### src/rtl/button_event_scheduler_if.sv
// ============================================================================
// Module      : button_event_scheduler_if
// Description : Button inputs and indicator/status outputs of the scheduler.
// Revision    : 1.0 - initial release
// ============================================================================
`default_nettype none

interface button_event_scheduler_if;
  logic [3:0] btn;
  logic [3:0] active_out;
  logic [1:0] grant_id;
  logic       busy;
  logic [3:0] pending;
  logic       overrun;

  modport master (
    output btn,
    input  active_out,
    input  grant_id,
    input  busy,
    input  pending,
    input  overrun
  );

  modport slave (
    input  btn,
    output active_out,
    output grant_id,
    output busy,
    output pending,
    output overrun
  );
endinterface

`default_nettype wire

### src/rtl/button_event_scheduler.sv
// ============================================================================
// Module      : button_event_scheduler
// Description : Four button edges latched as events, served round-robin by one
//               shared hold/gap timer driving a one-hot indicator.
// Revision    : 1.0 - initial release
// ============================================================================
`default_nettype none

module button_event_scheduler #(
  parameter int HOLD_CYCLES = 125000000,
  parameter int GAP_CYCLES  = 12500000,
  parameter int CNT_W       = 27
) (
  input  logic                      clk,
  input  logic                      reset,
  button_event_scheduler_if.slave   evt_bus
);

  typedef enum logic [1:0] {
    IDLE = 2'd0,
    HOLD = 2'd1,
    GAP  = 2'd2
  } state_e;

  localparam logic [CNT_W-1:0] c_HOLD_LAST = CNT_W'(HOLD_CYCLES - 1);
  localparam logic [CNT_W-1:0] c_GAP_LAST  = CNT_W'((GAP_CYCLES > 0) ? (GAP_CYCLES - 1) : 0);

  state_e           state_q;
  logic [CNT_W-1:0] cnt_q;
  logic [3:0]       s1_q;
  logic [3:0]       s2_q;
  logic [3:0]       pending_q;
  logic [3:0]       pending_d;
  logic             overrun_q;
  logic             overrun_d;
  logic [1:0]       ptr_q;
  logic [3:0]       active_q;
  logic [1:0]       grant_id_q;
  logic             busy_q;

  logic [3:0]       edge_w;
  logic             win_found;
  logic [1:0]       win_idx;
  logic [3:0]       grant_w;

  assign edge_w = s1_q & ~s2_q;

  // Round-robin search starting at ptr; 2-bit add wraps mod 4.
  always_comb begin
    win_found = 1'b0;
    win_idx   = ptr_q;
    for (int k = 0; k < 4; k++) begin
      if (!win_found && pending_q[ptr_q + 2'(k)]) begin
        win_found = 1'b1;
        win_idx   = ptr_q + 2'(k);
      end
    end
  end

  always_comb begin
    grant_w   = (state_q == IDLE && win_found) ? (4'b0001 << win_idx) : 4'b0000;
    // A fresh edge wins over the grant clear so a coincident event is re-served.
    pending_d = edge_w | (pending_q & ~grant_w);
    overrun_d = |(edge_w & pending_q & ~grant_w);
  end

  always_ff @(posedge clk or posedge reset) begin
    if (reset) begin
      state_q    <= IDLE;
      cnt_q      <= '0;
      s1_q       <= '0;
      s2_q       <= '0;
      pending_q  <= '0;
      overrun_q  <= 1'b0;
      ptr_q      <= '0;
      active_q   <= '0;
      grant_id_q <= '0;
      busy_q     <= 1'b0;
    end else begin
      s1_q      <= evt_bus.btn;
      s2_q      <= s1_q;
      pending_q <= pending_d;
      overrun_q <= overrun_d;
      case (state_q)
        IDLE: begin
          if (win_found) begin
            grant_id_q <= win_idx;
            active_q   <= 4'b0001 << win_idx;
            ptr_q      <= win_idx + 2'd1;
            cnt_q      <= '0;
            busy_q     <= 1'b1;
            state_q    <= HOLD;
          end
        end
        HOLD: begin
          if (cnt_q == c_HOLD_LAST) begin
            active_q <= '0;
            cnt_q    <= '0;
            if (GAP_CYCLES > 0) begin
              state_q <= GAP;
            end else begin
              state_q <= IDLE;
              busy_q  <= 1'b0;
            end
          end else begin
            cnt_q <= cnt_q + CNT_W'(1);
          end
        end
        GAP: begin
          if (cnt_q == c_GAP_LAST) begin
            cnt_q   <= '0;
            busy_q  <= 1'b0;
            state_q <= IDLE;
          end else begin
            cnt_q <= cnt_q + CNT_W'(1);
          end
        end
        default: state_q <= IDLE;
      endcase
    end
  end

  assign evt_bus.active_out = active_q;
  assign evt_bus.grant_id   = grant_id_q;
  assign evt_bus.busy       = busy_q;
  assign evt_bus.pending    = pending_q;
  assign evt_bus.overrun    = overrun_q;

endmodule

`default_nettype wire
### src/flat_wrapper.sv
// flat-port wrapper written by rule: the top's interface ports become plain ports
module button_event_scheduler_flat 
#(
  parameter int HOLD_CYCLES = 125000000,
  parameter int GAP_CYCLES  = 12500000,
  parameter int CNT_W       = 27
)
  (clk, reset, evt_bus_btn, evt_bus_active_out, evt_bus_grant_id, evt_bus_busy, evt_bus_pending, evt_bus_overrun);
  button_event_scheduler_if evt_bus_i ();
  input  logic clk;
  input  logic reset;
  input wire logic [$bits(evt_bus_i.btn)-1:0] evt_bus_btn;
  output wire logic [$bits(evt_bus_i.active_out)-1:0] evt_bus_active_out;
  output wire logic [$bits(evt_bus_i.grant_id)-1:0] evt_bus_grant_id;
  output wire logic [$bits(evt_bus_i.busy)-1:0] evt_bus_busy;
  output wire logic [$bits(evt_bus_i.pending)-1:0] evt_bus_pending;
  output wire logic [$bits(evt_bus_i.overrun)-1:0] evt_bus_overrun;
  assign evt_bus_i.btn = evt_bus_btn;
  assign evt_bus_active_out = evt_bus_i.active_out;
  assign evt_bus_grant_id = evt_bus_i.grant_id;
  assign evt_bus_busy = evt_bus_i.busy;
  assign evt_bus_pending = evt_bus_i.pending;
  assign evt_bus_overrun = evt_bus_i.overrun;
  button_event_scheduler #(.HOLD_CYCLES(HOLD_CYCLES), .GAP_CYCLES(GAP_CYCLES), .CNT_W(CNT_W)) u_core (.clk(clk), .reset(reset), .evt_bus(evt_bus_i));
endmodule
### config.mk
export PLATFORM = ihp-sg13g2
export DESIGN_NAME = button_event_scheduler_flat
export DESIGN_NICKNAME = d
export VERILOG_FILES = /design/src/rtl/button_event_scheduler_if.sv /design/src/rtl/button_event_scheduler.sv /design/src/flat_wrapper.sv
export SDC_FILE = /design/constraint.sdc
export NUM_CORES = 1
export LEC_CHECK = 0
export ABC_AREA = 1
export BUFFER_PORTS_ARGS = -buffer_cell sg13g2_buf_2
export CORE_UTILIZATION = 54
export DETAILED_ROUTE_END_ITERATION = 12
export GPL_TIMING_DRIVEN = 0
export PLACE_DENSITY_LB_ADDON = 0.08
export RECOVER_POWER = 100
export SYNTH_ARGS = -nofsm -noshare
export SYNTH_HDL_FRONTEND = slang
export SYNTH_SLANG_ARGS = --single-unit
### constraint.sdc
create_clock -name clk -period 1.29 [get_ports clk]
set_input_delay 0.1935 -clock clk [delete_from_list [all_inputs] [get_ports clk]]
set_output_delay 0.1935 -clock clk [all_outputs]
set_load 0.01 [all_outputs]
==> key figures, run 1 <==
Die
  • Die X: 128.9 um
  • # Taps: 0
  • Core footprint: 8491 um^2
  • Top-Level Pins: 18
  • Row cnt: 24
  • Starting Density: 56.03%
  • Chip Height: 128.9 um
  • Die Area: 16600 um^2

Power and ir drop
  • Design Power: 6.359 mW
  • Leak: 178.9 nW
  • Pwr Density: 1009 nW/um^2
  • Max VDD drop: 12.15 mV

Synthesis
  • Yosys top cell by area: dfrbpq_1
  • Synth Flop Type: dfrbpq_1
  • Synth Instances: 323
  • Synthesis warning total: 1
  • Top-area cell type share of the netlist area: 52.52%
  • Avg Inst Size Synth: 14.73 um^2
  • Seq/Total Area, Yosys: 52.52%
  • Post-Syn Area: 4757 um^2
  • Synth unique cells: 28
  • Post-Synthesis Net Count: 329
  • Dominant cells by area after synthesis: dfrbpq_1 53%, nand2_1 9.9%, inv_1 5.7%
  • #FFs+latches synth: 51
  • Synth top cells by count: 65 x nand2_1, 51 x dfrbpq_1, 50 x inv_1
  • Count leader, synth: nand2_1

Critical path
  • CP Capture Type: register
  • Worst EP arrival: 1.80 ns
  • Setup Crit Path Kind: register to register
  • Crit path from: u_core.cnt_q[0]
  • CP Data Required Time: 1.38 ns
  • Reg2Reg Launch Point: u_core.cnt_q[0]
  • Worst Setup Start Kind: register
  • Crit-path max FO: 4

Timing
  • Final hold viol count: 0
  • Unrepaired setup endpoints after global routing: yes
  • Final Max Slew Viols: 0
  • Rel. slew slack: 90.63%
  • Clock period minus worst slack: 1.710 ns
  • Final period utilization: 132.6%
  • Hold_ws: 0.04710 ns
  • Max-fanout violation count: 0
  • Setup_tns: -8.363 ns
  • Worst slew pin tran: 0.2349 ns
  • Final setup vio count: 41
  • Final clock skew: 0.008983 ns
  • Final worst slack: -0.4204 ns
  • Fmax: 0.5847 GHz

Run status
  • Failing checks: setup timing
  • Run status: complete, but fails checks

Cells and area
  • Post-layout util: 74.21%
  • Layout area overhead: 32.46%
  • # diodes: 0
  • Filler cell count: 380
  • Layout cell share with drive strength beyond 1: 25.86%
  • Final net count: 465
  • Finished Layout Cells: 464

CTS
  • Num CTS Buffers: 9
  • Clk sinks: 51
  • CTS tree: built
  • Worst-Skew Late Latency: 0.24 ns
  • Clock root buffer: buf_4
  • Clock tree buffer depth: 2
  • # H-tree levels: 3
  • Worst-path clk slew: 0.05 ns

Route
  • Iteration count of the initial detailed-routing pass: 4
  • Post-detailed-route DRC marker count: 0
  • Total number of vias: 2711
  • ANT nets after route: 0
  • Vias per inst: 5.843
  • Routed WL per cell: 22.65 um
  • Iter 0 DRT Violations: 238
  • Final WL: 10510 um

Min path
  • Hold Path Class: input port to register
  • Hold Crit Start: evt_bus_btn[1]

Global route
  • First-pass GRT wire length: 16860 um
  • Vias in the first global route: 2726
  • Gr usage total: 9.164%
  • Gr ovfl total: 0
  • Initial antenna violation count: 0
  • Largest net degree at the start of global routing: 9

Place
  • Port Buffer Count: 17
  • GP Congestion: 0.4831
  • Post-DP HPWL: 5979 um
  • Placed instance count: 351

Run
  • Max Cap Viol: 0
-- routing by layer --
| layer | share of wire [%] | track usage, % | routed length, um |
|---|---|---|---|
| Metal2 | 54 | 24.13 | 5658 |
| Metal3 | 40 | 12.96 | 4228 |
| Metal4 | 5.9 | 1.034 | 623 |
| Metal5 | 0 | 0 | 0 |
-- layout by cell type (no fill, tap or decap), drive strengths merged, types with 5 or more instances in the layout --
master	instances
buf	139
dfrbpq	51
nand3	20
inv	57
nand2	72
nand4	8
nor3	13
nor2	36
a21oi	10
nor2b	8
nand2b	7
a21o	5
o21ai	25
-- area by class of cell --
class / instances / area [um^2] / share of cell area (%)
Sequential cell: 51 / 2509 / 39.82
Multi-Input combinational cell: 217 / 2112 / 33.52
Timing Repair Buffer: 128 / 1176 / 18.66
Inverter: 52 / 332.0 / 5.269
Clock buffer: 11 / 145.2 / 2.303
Clock inverter: 5 / 27.22 / 0.4319
-- sequential cells by signal (all words and copies together), names as in the netlist --
register,count
u_core.cnt_q,27
u_core.evt_bus.active_out,4
u_core.evt_bus.busy,1
u_core.evt_bus.grant_id,2
u_core.evt_bus.overrun,1
u_core.evt_bus.pending,4
u_core.ptr_q,2
u_core.s1_q,4
u_core.s2_q,4
u_core.state_q,2
-- kinds of logic (layout without fill, tap and decap cells) --
family	count (synthesis)	in the layout	share of synthesized area [%]
AO/OA/AOI/OAI	40	40	8.009
XOR/XNOR	3	3	0.9153
buffers and inverters	55	196	7.132
flip-flops	51	51	52.52
multiplexers	1	1	0.3814
AND/OR/NAND/NOR	173	173	31.05
-- report_power, final --
group	internal, mW	switching, mW	total [mW]
Clock	0.287	0.368	0.655
Combinational	1.43	1.64	3.08
Sequential	2.52	0.103	2.63
-- worst max-delay path, cell delays in order (launching register included) --
cell and delay (ns):
dfrbpq_2 0.20, nand2_2 0.07, nor2_2 0.08, nand2_2 0.10, nor2_2 0.08, nand3_1 0.14, nor2_2 0.10, nand2_2 0.09
nor2_2 0.10, buf_1 0.10, nand4_1 0.16, nor2_1 0.11, buf_1 0.09, nand3_1 0.07, o21ai_1 0.07
-- metrics by stage --
step                worst slack [ns]  area (um^2)
finish                       -0.4204         6301
global route                 -0.4977         6301
CTS                          -0.2482         6211
detailed placement           -0.5900         5013
global placement             -0.3811         4933
floorplan                   -0.08833         4779
-- final timing paths --
path                            slack (ns)               end  cells after the start
worst max-delay path                 -0.42  u_core.cnt_q[26]                     14
worst min-delay path                  0.05    u_core.s1_q[1]                      1
worst max register to register       -0.42  u_core.cnt_q[26]                     14
worst min register to register        0.21    u_core.s2_q[0]                      0
max in group asynchronous             0.19    u_core.s1_q[0]                      6
min in group asynchronous             0.37   u_core.cnt_q[9]                      3
-- what timing repair did --
action | 4_1_cts | 5_1_grt
setup endpoints to repair | 41 | 43
gates resized for setup | 63 | 37
pin swaps | 27 | 27
endpoints found under the hold margin | 0 | 0
hold buffers | 0 | 0
setup buffers | 119 | 22
gates cloned | 0 | 0
(Power assumes the default switching activity.)
==> inputs of run 2 (changes only) <==
- ABC_AREA: 1 -> not set
- ABC_CLOCK_PERIOD_IN_PS: not set -> 1900
- CORE_UTILIZATION: 54 -> 55
- clock period: 1.29 -> 1.9 ns (I/O delays scaled with it)
==> key figures, run 2 <==
Run status
  • Run status: finished clean

Cells and area
  • Layout area overhead: 9.027%
  • Area of the multi-input gates: 2286 um^2
  • Layout cell share with drive strength beyond 1: 5.915%
  • Post-layout util: 63.16%
  • Largest Register: u_core.cnt_q
  • Final net count: 358
  • Commonest non-fill, non-tap cell in the layout: dfrbpq_1
  • Largest register FFs: 27
  • Filler cell count: 452
  • # diodes: 0
  • Finished Layout Cells: 355
  • Most frequent cells in the layout: 51 x dfrbpq_1, 39 x buf_1, 33 x nand2_1
  • Sequential cell area: 2498 um^2

Synthesis
  • Synth unique cells: 31
  • Synth top cells by count: 51 x dfrbpq_1, 33 x nand2_1, 29 x nor2_1
  • Synthesis warning total: 1
  • Synth Instances: 304
  • Dominant cells by area after synthesis: dfrbpq_1 51%, o21ai_1 5.1%, nand2_1 4.8%
  • Post-Synthesis Net Count: 310
  • Count leader, synth: dfrbpq_1
  • Top-area cell type share of the netlist area: 50.53%
  • Synth Flop Type: dfrbpq_1
  • #FFs+latches synth: 51
  • Avg Inst Size Synth: 16.26 um^2
  • Post-Syn Area: 4944 um^2
  • Seq/Total Area, Yosys: 50.53%
  • Yosys top cell by area: dfrbpq_1

CTS
  • Clock root buffer: buf_4
  • CTS tree: built
  • Worst-path clk slew: 0.05 ns
  • # H-tree levels: 3
  • Clk sinks: 51
  • Worst-Skew Late Latency: 0.24 ns
  • Num CTS Buffers: 9
  • Clock tree buffer depth: 2

Timing
  • Final clock skew: 0.006380 ns
  • Rel. slew slack: 85.07%
  • Final period utilization: 96.03%
  • Hold_ws: 0.1341 ns
  • Final Max Slew Viols: 0
  • Fmax: 0.5481 GHz
  • Final hold viol count: 0
  • Unrepaired setup endpoints after global routing: no
  • Clock period minus worst slack: 1.825 ns
  • Max-fanout violation count: 0
  • Final setup vio count: 0
  • Setup_tns: 0 ns
  • Worst slew pin tran: 0.3744 ns

Critical path
  • Crit-path max FO: 8
  • CP Capture Type: register
  • Reg2Reg Launch Point: u_core.cnt_q[8]
  • CP Data Required Time: 2.02 ns
  • Worst EP arrival: 1.94 ns
  • Worst Setup Start Kind: register
  • Worst-case reg-to-reg path depth: 9
  • R2R setup slack: 0.08 ns
  • Setup Crit Path Kind: register to register
  • FF-to-FF End: u_core.cnt_q[17]

Die
  • Die Area: 16850 um^2
  • Die X: 129.8 um
  • Chip Height: 129.8 um
  • Core footprint: 8535 um^2
  • Row cnt: 24
  • Top-Level Pins: 18
  • Starting Density: 57.93%
  • # Taps: 0

Global route
  • Vias in the first global route: 2365
  • First-pass GRT wire length: 14460 um
  • Largest net degree at the start of global routing: 9
  • Gr usage total: 7.441%
  • Gr ovfl total: 0
  • Initial antenna violation count: 0

Route
  • Routed WL per cell: 24.85 um
  • Total number of vias: 2320
  • Post-detailed-route DRC marker count: 0
  • Iteration count of the initial detailed-routing pass: 4
  • ANT nets after route: 0
  • Vias per inst: 6.535
  • Iter 0 DRT Violations: 206
  • Final WL: 8822 um

Place
  • Port Buffer Count: 17
  • GP Congestion: 0.4470
  • Post-DP HPWL: 6651 um
  • Placed instance count: 340

Power and ir drop
  • Pwr Density: 408.4 nW/um^2
  • Design Power: 2.202 mW
  • Max VDD drop: 3.357 mV
  • Leak: 217.1 nW

Run
  • Max Cap Viol: 0

Min path
  • Hold Crit Depth: 1
  • Hold Crit Start: evt_bus_btn[2]
  • Hold Path Class: input port to register
  • Endpoint, Worst Hold: u_core.s1_q[2]
==> run 2: cell count changes in the layout (fill, tap and decap cells not counted), sizes merged, moves of 7 or more <==
cell,delta
and2,+9
a21oi,+8
nand3,-11
buf,-84
xor2,+9
a22oi,+7
inv,-37
nand2,-39
==> run 2: worst max path at each step <==
stage,end,from,slack (ns),cells past startpoint
after floorplan,u_core.cnt_q[0],reset,0.51,1
after global placement,u_core.cnt_q[13],reset,0.13,2
after detailed placement,u_core.cnt_q[21],u_core.cnt_q[8],0.02,8
after CTS,u_core.cnt_q[17],u_core.cnt_q[8],0.009,8
after global routing,u_core.cnt_q[20],u_core.cnt_q[8],0.02,9
final,u_core.cnt_q[17],u_core.cnt_q[8],0.08,9
==> run 2: cell type report <==
cell class | instances | share of cell area [%]
Buffer | 9 | 1.649
Multi-Input combinational cell | 229 | 42.41
Clock inverter | 5 | 0.5049
Timing Repair Buffer | 37 | 5.150
Clock buffer | 9 | 2.423
Inverter | 15 | 1.515
Sequential cell | 51 | 46.35
==> run 2: logic make-up after synthesis <==
logic type	count (synthesis)	synth area share [%]
AOI/OAI and AO/OA	66	13.43
xor gates and xnor gates	14	4.110
muxes	3	1.101
buffers and inverters	24	3.450
and+or+nand+nor	146	27.38
DFF	51	50.53
==> run 2: critical path, stage by stage (launching register included) <==
cell	delay (ns)
dfrbpq_1	0.18
buf_4	0.08
buf_1	0.17
nor4_2	0.25
nand4_1	0.18
nor4_2	0.33
nor2_2	0.16
a221oi_1	0.16
buf_1	0.15
nor2_1	0.06
==> run 2: metal layers <==
layer	wire [um]	GRT usage, %
Metal5	0	0
Metal4	256	0.5231
Metal3	4092	12.13
Metal2	4473	17.87
==> run 2: what timing repair did <==
action | in CTS | in global routing
setup buffers | 0 | 1
endpoints found under the setup margin | 0 | 8
hold buffers | 0 | 0
gates resized for setup | 0 | 1
==> run 2: power breakdown <==
group | total, mW | internal (mW) | switching (mW)
combinational | 0.199 | 0.0951 | 0.104
clock | 0.417 | 0.183 | 0.234
sequential | 1.59 | 1.53 | 0.0525
total | 2.20 | 1.81 | 0.391
==> run 2: per-stage QoR <==
stage               setup WS (ns)  cell area (um^2)
finish                    0.07535              5391
global route              0.01506              5391
CTS                      0.008997              5394
detailed placement        0.02407              5236
global placement           0.1329              5098
floorplan                  0.5148              4944
==> inputs of run 3 (changes only) <==
- CELL_PAD_IN_SITES_DETAIL_PLACEMENT: not set -> 1
- CELL_PAD_IN_SITES_GLOBAL_PLACEMENT: not set -> 1
- CORE_UTILIZATION: 55 -> 48
==> key figures, run 3 (same netlist as run 2, synthesis figures left out) <==
Timing
  • Clock period minus worst slack: 1.729 ns
  • Final period utilization: 91.01%
  • Final clock skew: 0.006645 ns
  • Max-fanout violation count: 0
  • Unrepaired setup endpoints after global routing: no
  • Fmax: 0.5783 GHz
  • Final Max Slew Viols: 0
  • Rel. slew slack: 82.58%
  • Worst slew pin tran: 0.4368 ns
  • Setup_tns: 0 ns
  • Final setup vio count: 0
  • Final hold viol count: 0
  • Final worst slack: 0.1707 ns

Critical path
  • Worst EP arrival: 1.85 ns
  • R2R setup slack: 0.17 ns
  • Setup Crit Path Kind: register to register
  • Buf+Inv Stages, Crit Path: 1
  • FF-to-FF End: u_core.cnt_q[20]
  • CP Data Required Time: 2.02 ns
  • Slowest cell on the critical path: nor4_2
  • CP Capture Type: register
  • Worst-case reg-to-reg path depth: 7
  • Reg2Reg Launch Point: u_core.cnt_q[18]
  • Most used cell, CP: nor2_1
  • CP top delay family: simple AND/OR/NAND/NOR gates
  • Crit path cell chain: and4_1, nand4_1, nor4_2, nor2_1, a221oi_1, buf_2, nor2_1
  • Crit-path max FO: 7
  • Critical path's largest stage delay: 0.32 ns
  • Worst Setup Start Kind: register

Route
  • Metal3 WL: 4492 um
  • Iter 0 DRT Violations: 195
  • Metal2 wire length: 5405 um
  • Total number of vias: 2366
  • WL Metal4: 125 um
  • Routed WL per cell: 28.08 um
  • ANT nets after route: 0
  • Final WL: 10020 um
  • Iteration count of the initial detailed-routing pass: 4
  • Post-detailed-route DRC marker count: 0
  • Vias per inst: 6.627
  • Max layer used: Metal4

CTS
  • CTS tree: built
  • Clk sinks: 51
  • Worst-path clk slew: 0.05 ns
  • Clock tree buffer depth: 2
  • Num CTS Buffers: 9
  • Worst-Skew Late Latency: 0.24 ns
  • # H-tree levels: 3
  • Clock root buffer: buf_4

Cells and area
  • Largest register FFs: 27
  • Commonest non-fill, non-tap cell in the layout: dfrbpq_1
  • Layout area overhead: 9.248%
  • Largest Register: u_core.cnt_q
  • Layout cell share with drive strength beyond 1: 5.602%
  • Final net count: 360
  • # diodes: 0
  • Most frequent cells in the layout: 51 x dfrbpq_1, 41 x buf_1, 33 x nand2_1

Place
  • Setup slack after placement: 0.05384 ns
  • Port Buffer Count: 17
  • Post-DP HPWL: 7628 um
  • GP Congestion: 0.4561

Global route
  • Largest net degree at the start of global routing: 9
  • Initial antenna violation count: 0
  • Gr usage total: 7.849%
  • Gr ovfl total: 0
  • First-pass GRT wire length: 16170 um
  • Vias in the first global route: 2478

Power and ir drop
  • Comb power frac: 9.1%
  • Switching pwr: 410.8 uW
  • Clock share of power: 19.5%
  • Leak: 271.5 nW
  • Design Power: 2.221 mW
  • Flop pwr share: 71.4%
  • Max VDD drop: 6.675 mV
  • P_int: 1.810 mW
  • Pwr Density: 411.2 nW/um^2
  • Switch share: 18.49%

Die
  • Chip Height: 136.5 um
  • Row cnt: 26
  • # Taps: 0
  • Die X: 136.5 um
  • Starting Density: 49.91%
  • Core footprint: 9907 um^2
  • Die Area: 18630 um^2
  • Top-Level Pins: 18

Min path
  • Endpoint, Worst Hold: u_core.s1_q[0]
  • Hold Path Class: input port to register
  • Hold Crit Start: evt_bus_btn[0]
  • Hold Crit Depth: 1

Run status
  • Run status: finished clean

Run
  • Max Cap Viol: 0
## run 3: cell count changes in the layout (fill, tap and decap cells not counted), sizes merged
| cell | before | now |
|---|---|---|
| buf | 55 | 57 |
## run 3: worst max-delay path by stage
stage	start	to	slack, ns	depth (start not counted)
floorplan	reset	u_core.cnt_q[0]	0.51	1
global placement	reset	u_core.cnt_q[12]	0.09	2
detailed placement	u_core.evt_bus.pending[2]	u_core.cnt_q[17]	0.05	9
CTS	u_core.evt_bus.pending[2]	u_core.cnt_q[17]	0.05	9
global route	u_core.cnt_q[11]	u_core.cnt_q[20]	0.02	7
finish	u_core.cnt_q[18]	u_core.cnt_q[20]	0.17	7
## run 3: cell type report
type	count	area (um^2)
timing repair buffer	39	292.1
fill	670	4505
sequential	51	2498
inverter	15	81.65
clock inverter	5	27.22
buffer	9	88.91
clock buffer	9	130.6
multi-input combinational	229	2283
## run 3: power by group through the flow
stage	Sequential [mW]	Combinational [mW]	Clock [mW]
floorplan	1.60	0.150	0
global placement	1.60	0.192	0
detailed placement	1.61	0.206	0
CTS	1.59	0.207	0.448
global route	1.59	0.227	0.491
finish	1.59	0.203	0.432
## run 3: metal layers
metal / track usage [%] / up-vias
Metal1: - / 1216
Metal4: 0 / 0
Metal3: 12.16 / 30
Metal5: 0 / -
Metal2: 20.15 / 1120
## run 3: per-stage QoR
step	std cells	hold slack [ns]	cell area (um^2)	utilization (%)
final	357	0.1282	5401	54.52
after global routing	357	0.09885	5401	54.52
after CTS	356	0.1189	5409	54.60
after detailed placement	342	0.1947	5251	53.00
after global placement	321	0.1923	5098	51.47
after floorplan	304	0.1911	4944	-
## run 3: repair_timing
| item | CTS | global route |
|---|---|---|
| hold endpoints to repair | 0 | 0 |
| setup endpoints to repair | 0 | 9 |
| gates resized for setup | 0 | 1 |
| setup buffers | 0 | 1 |
| hold buffers | 0 | 0 |
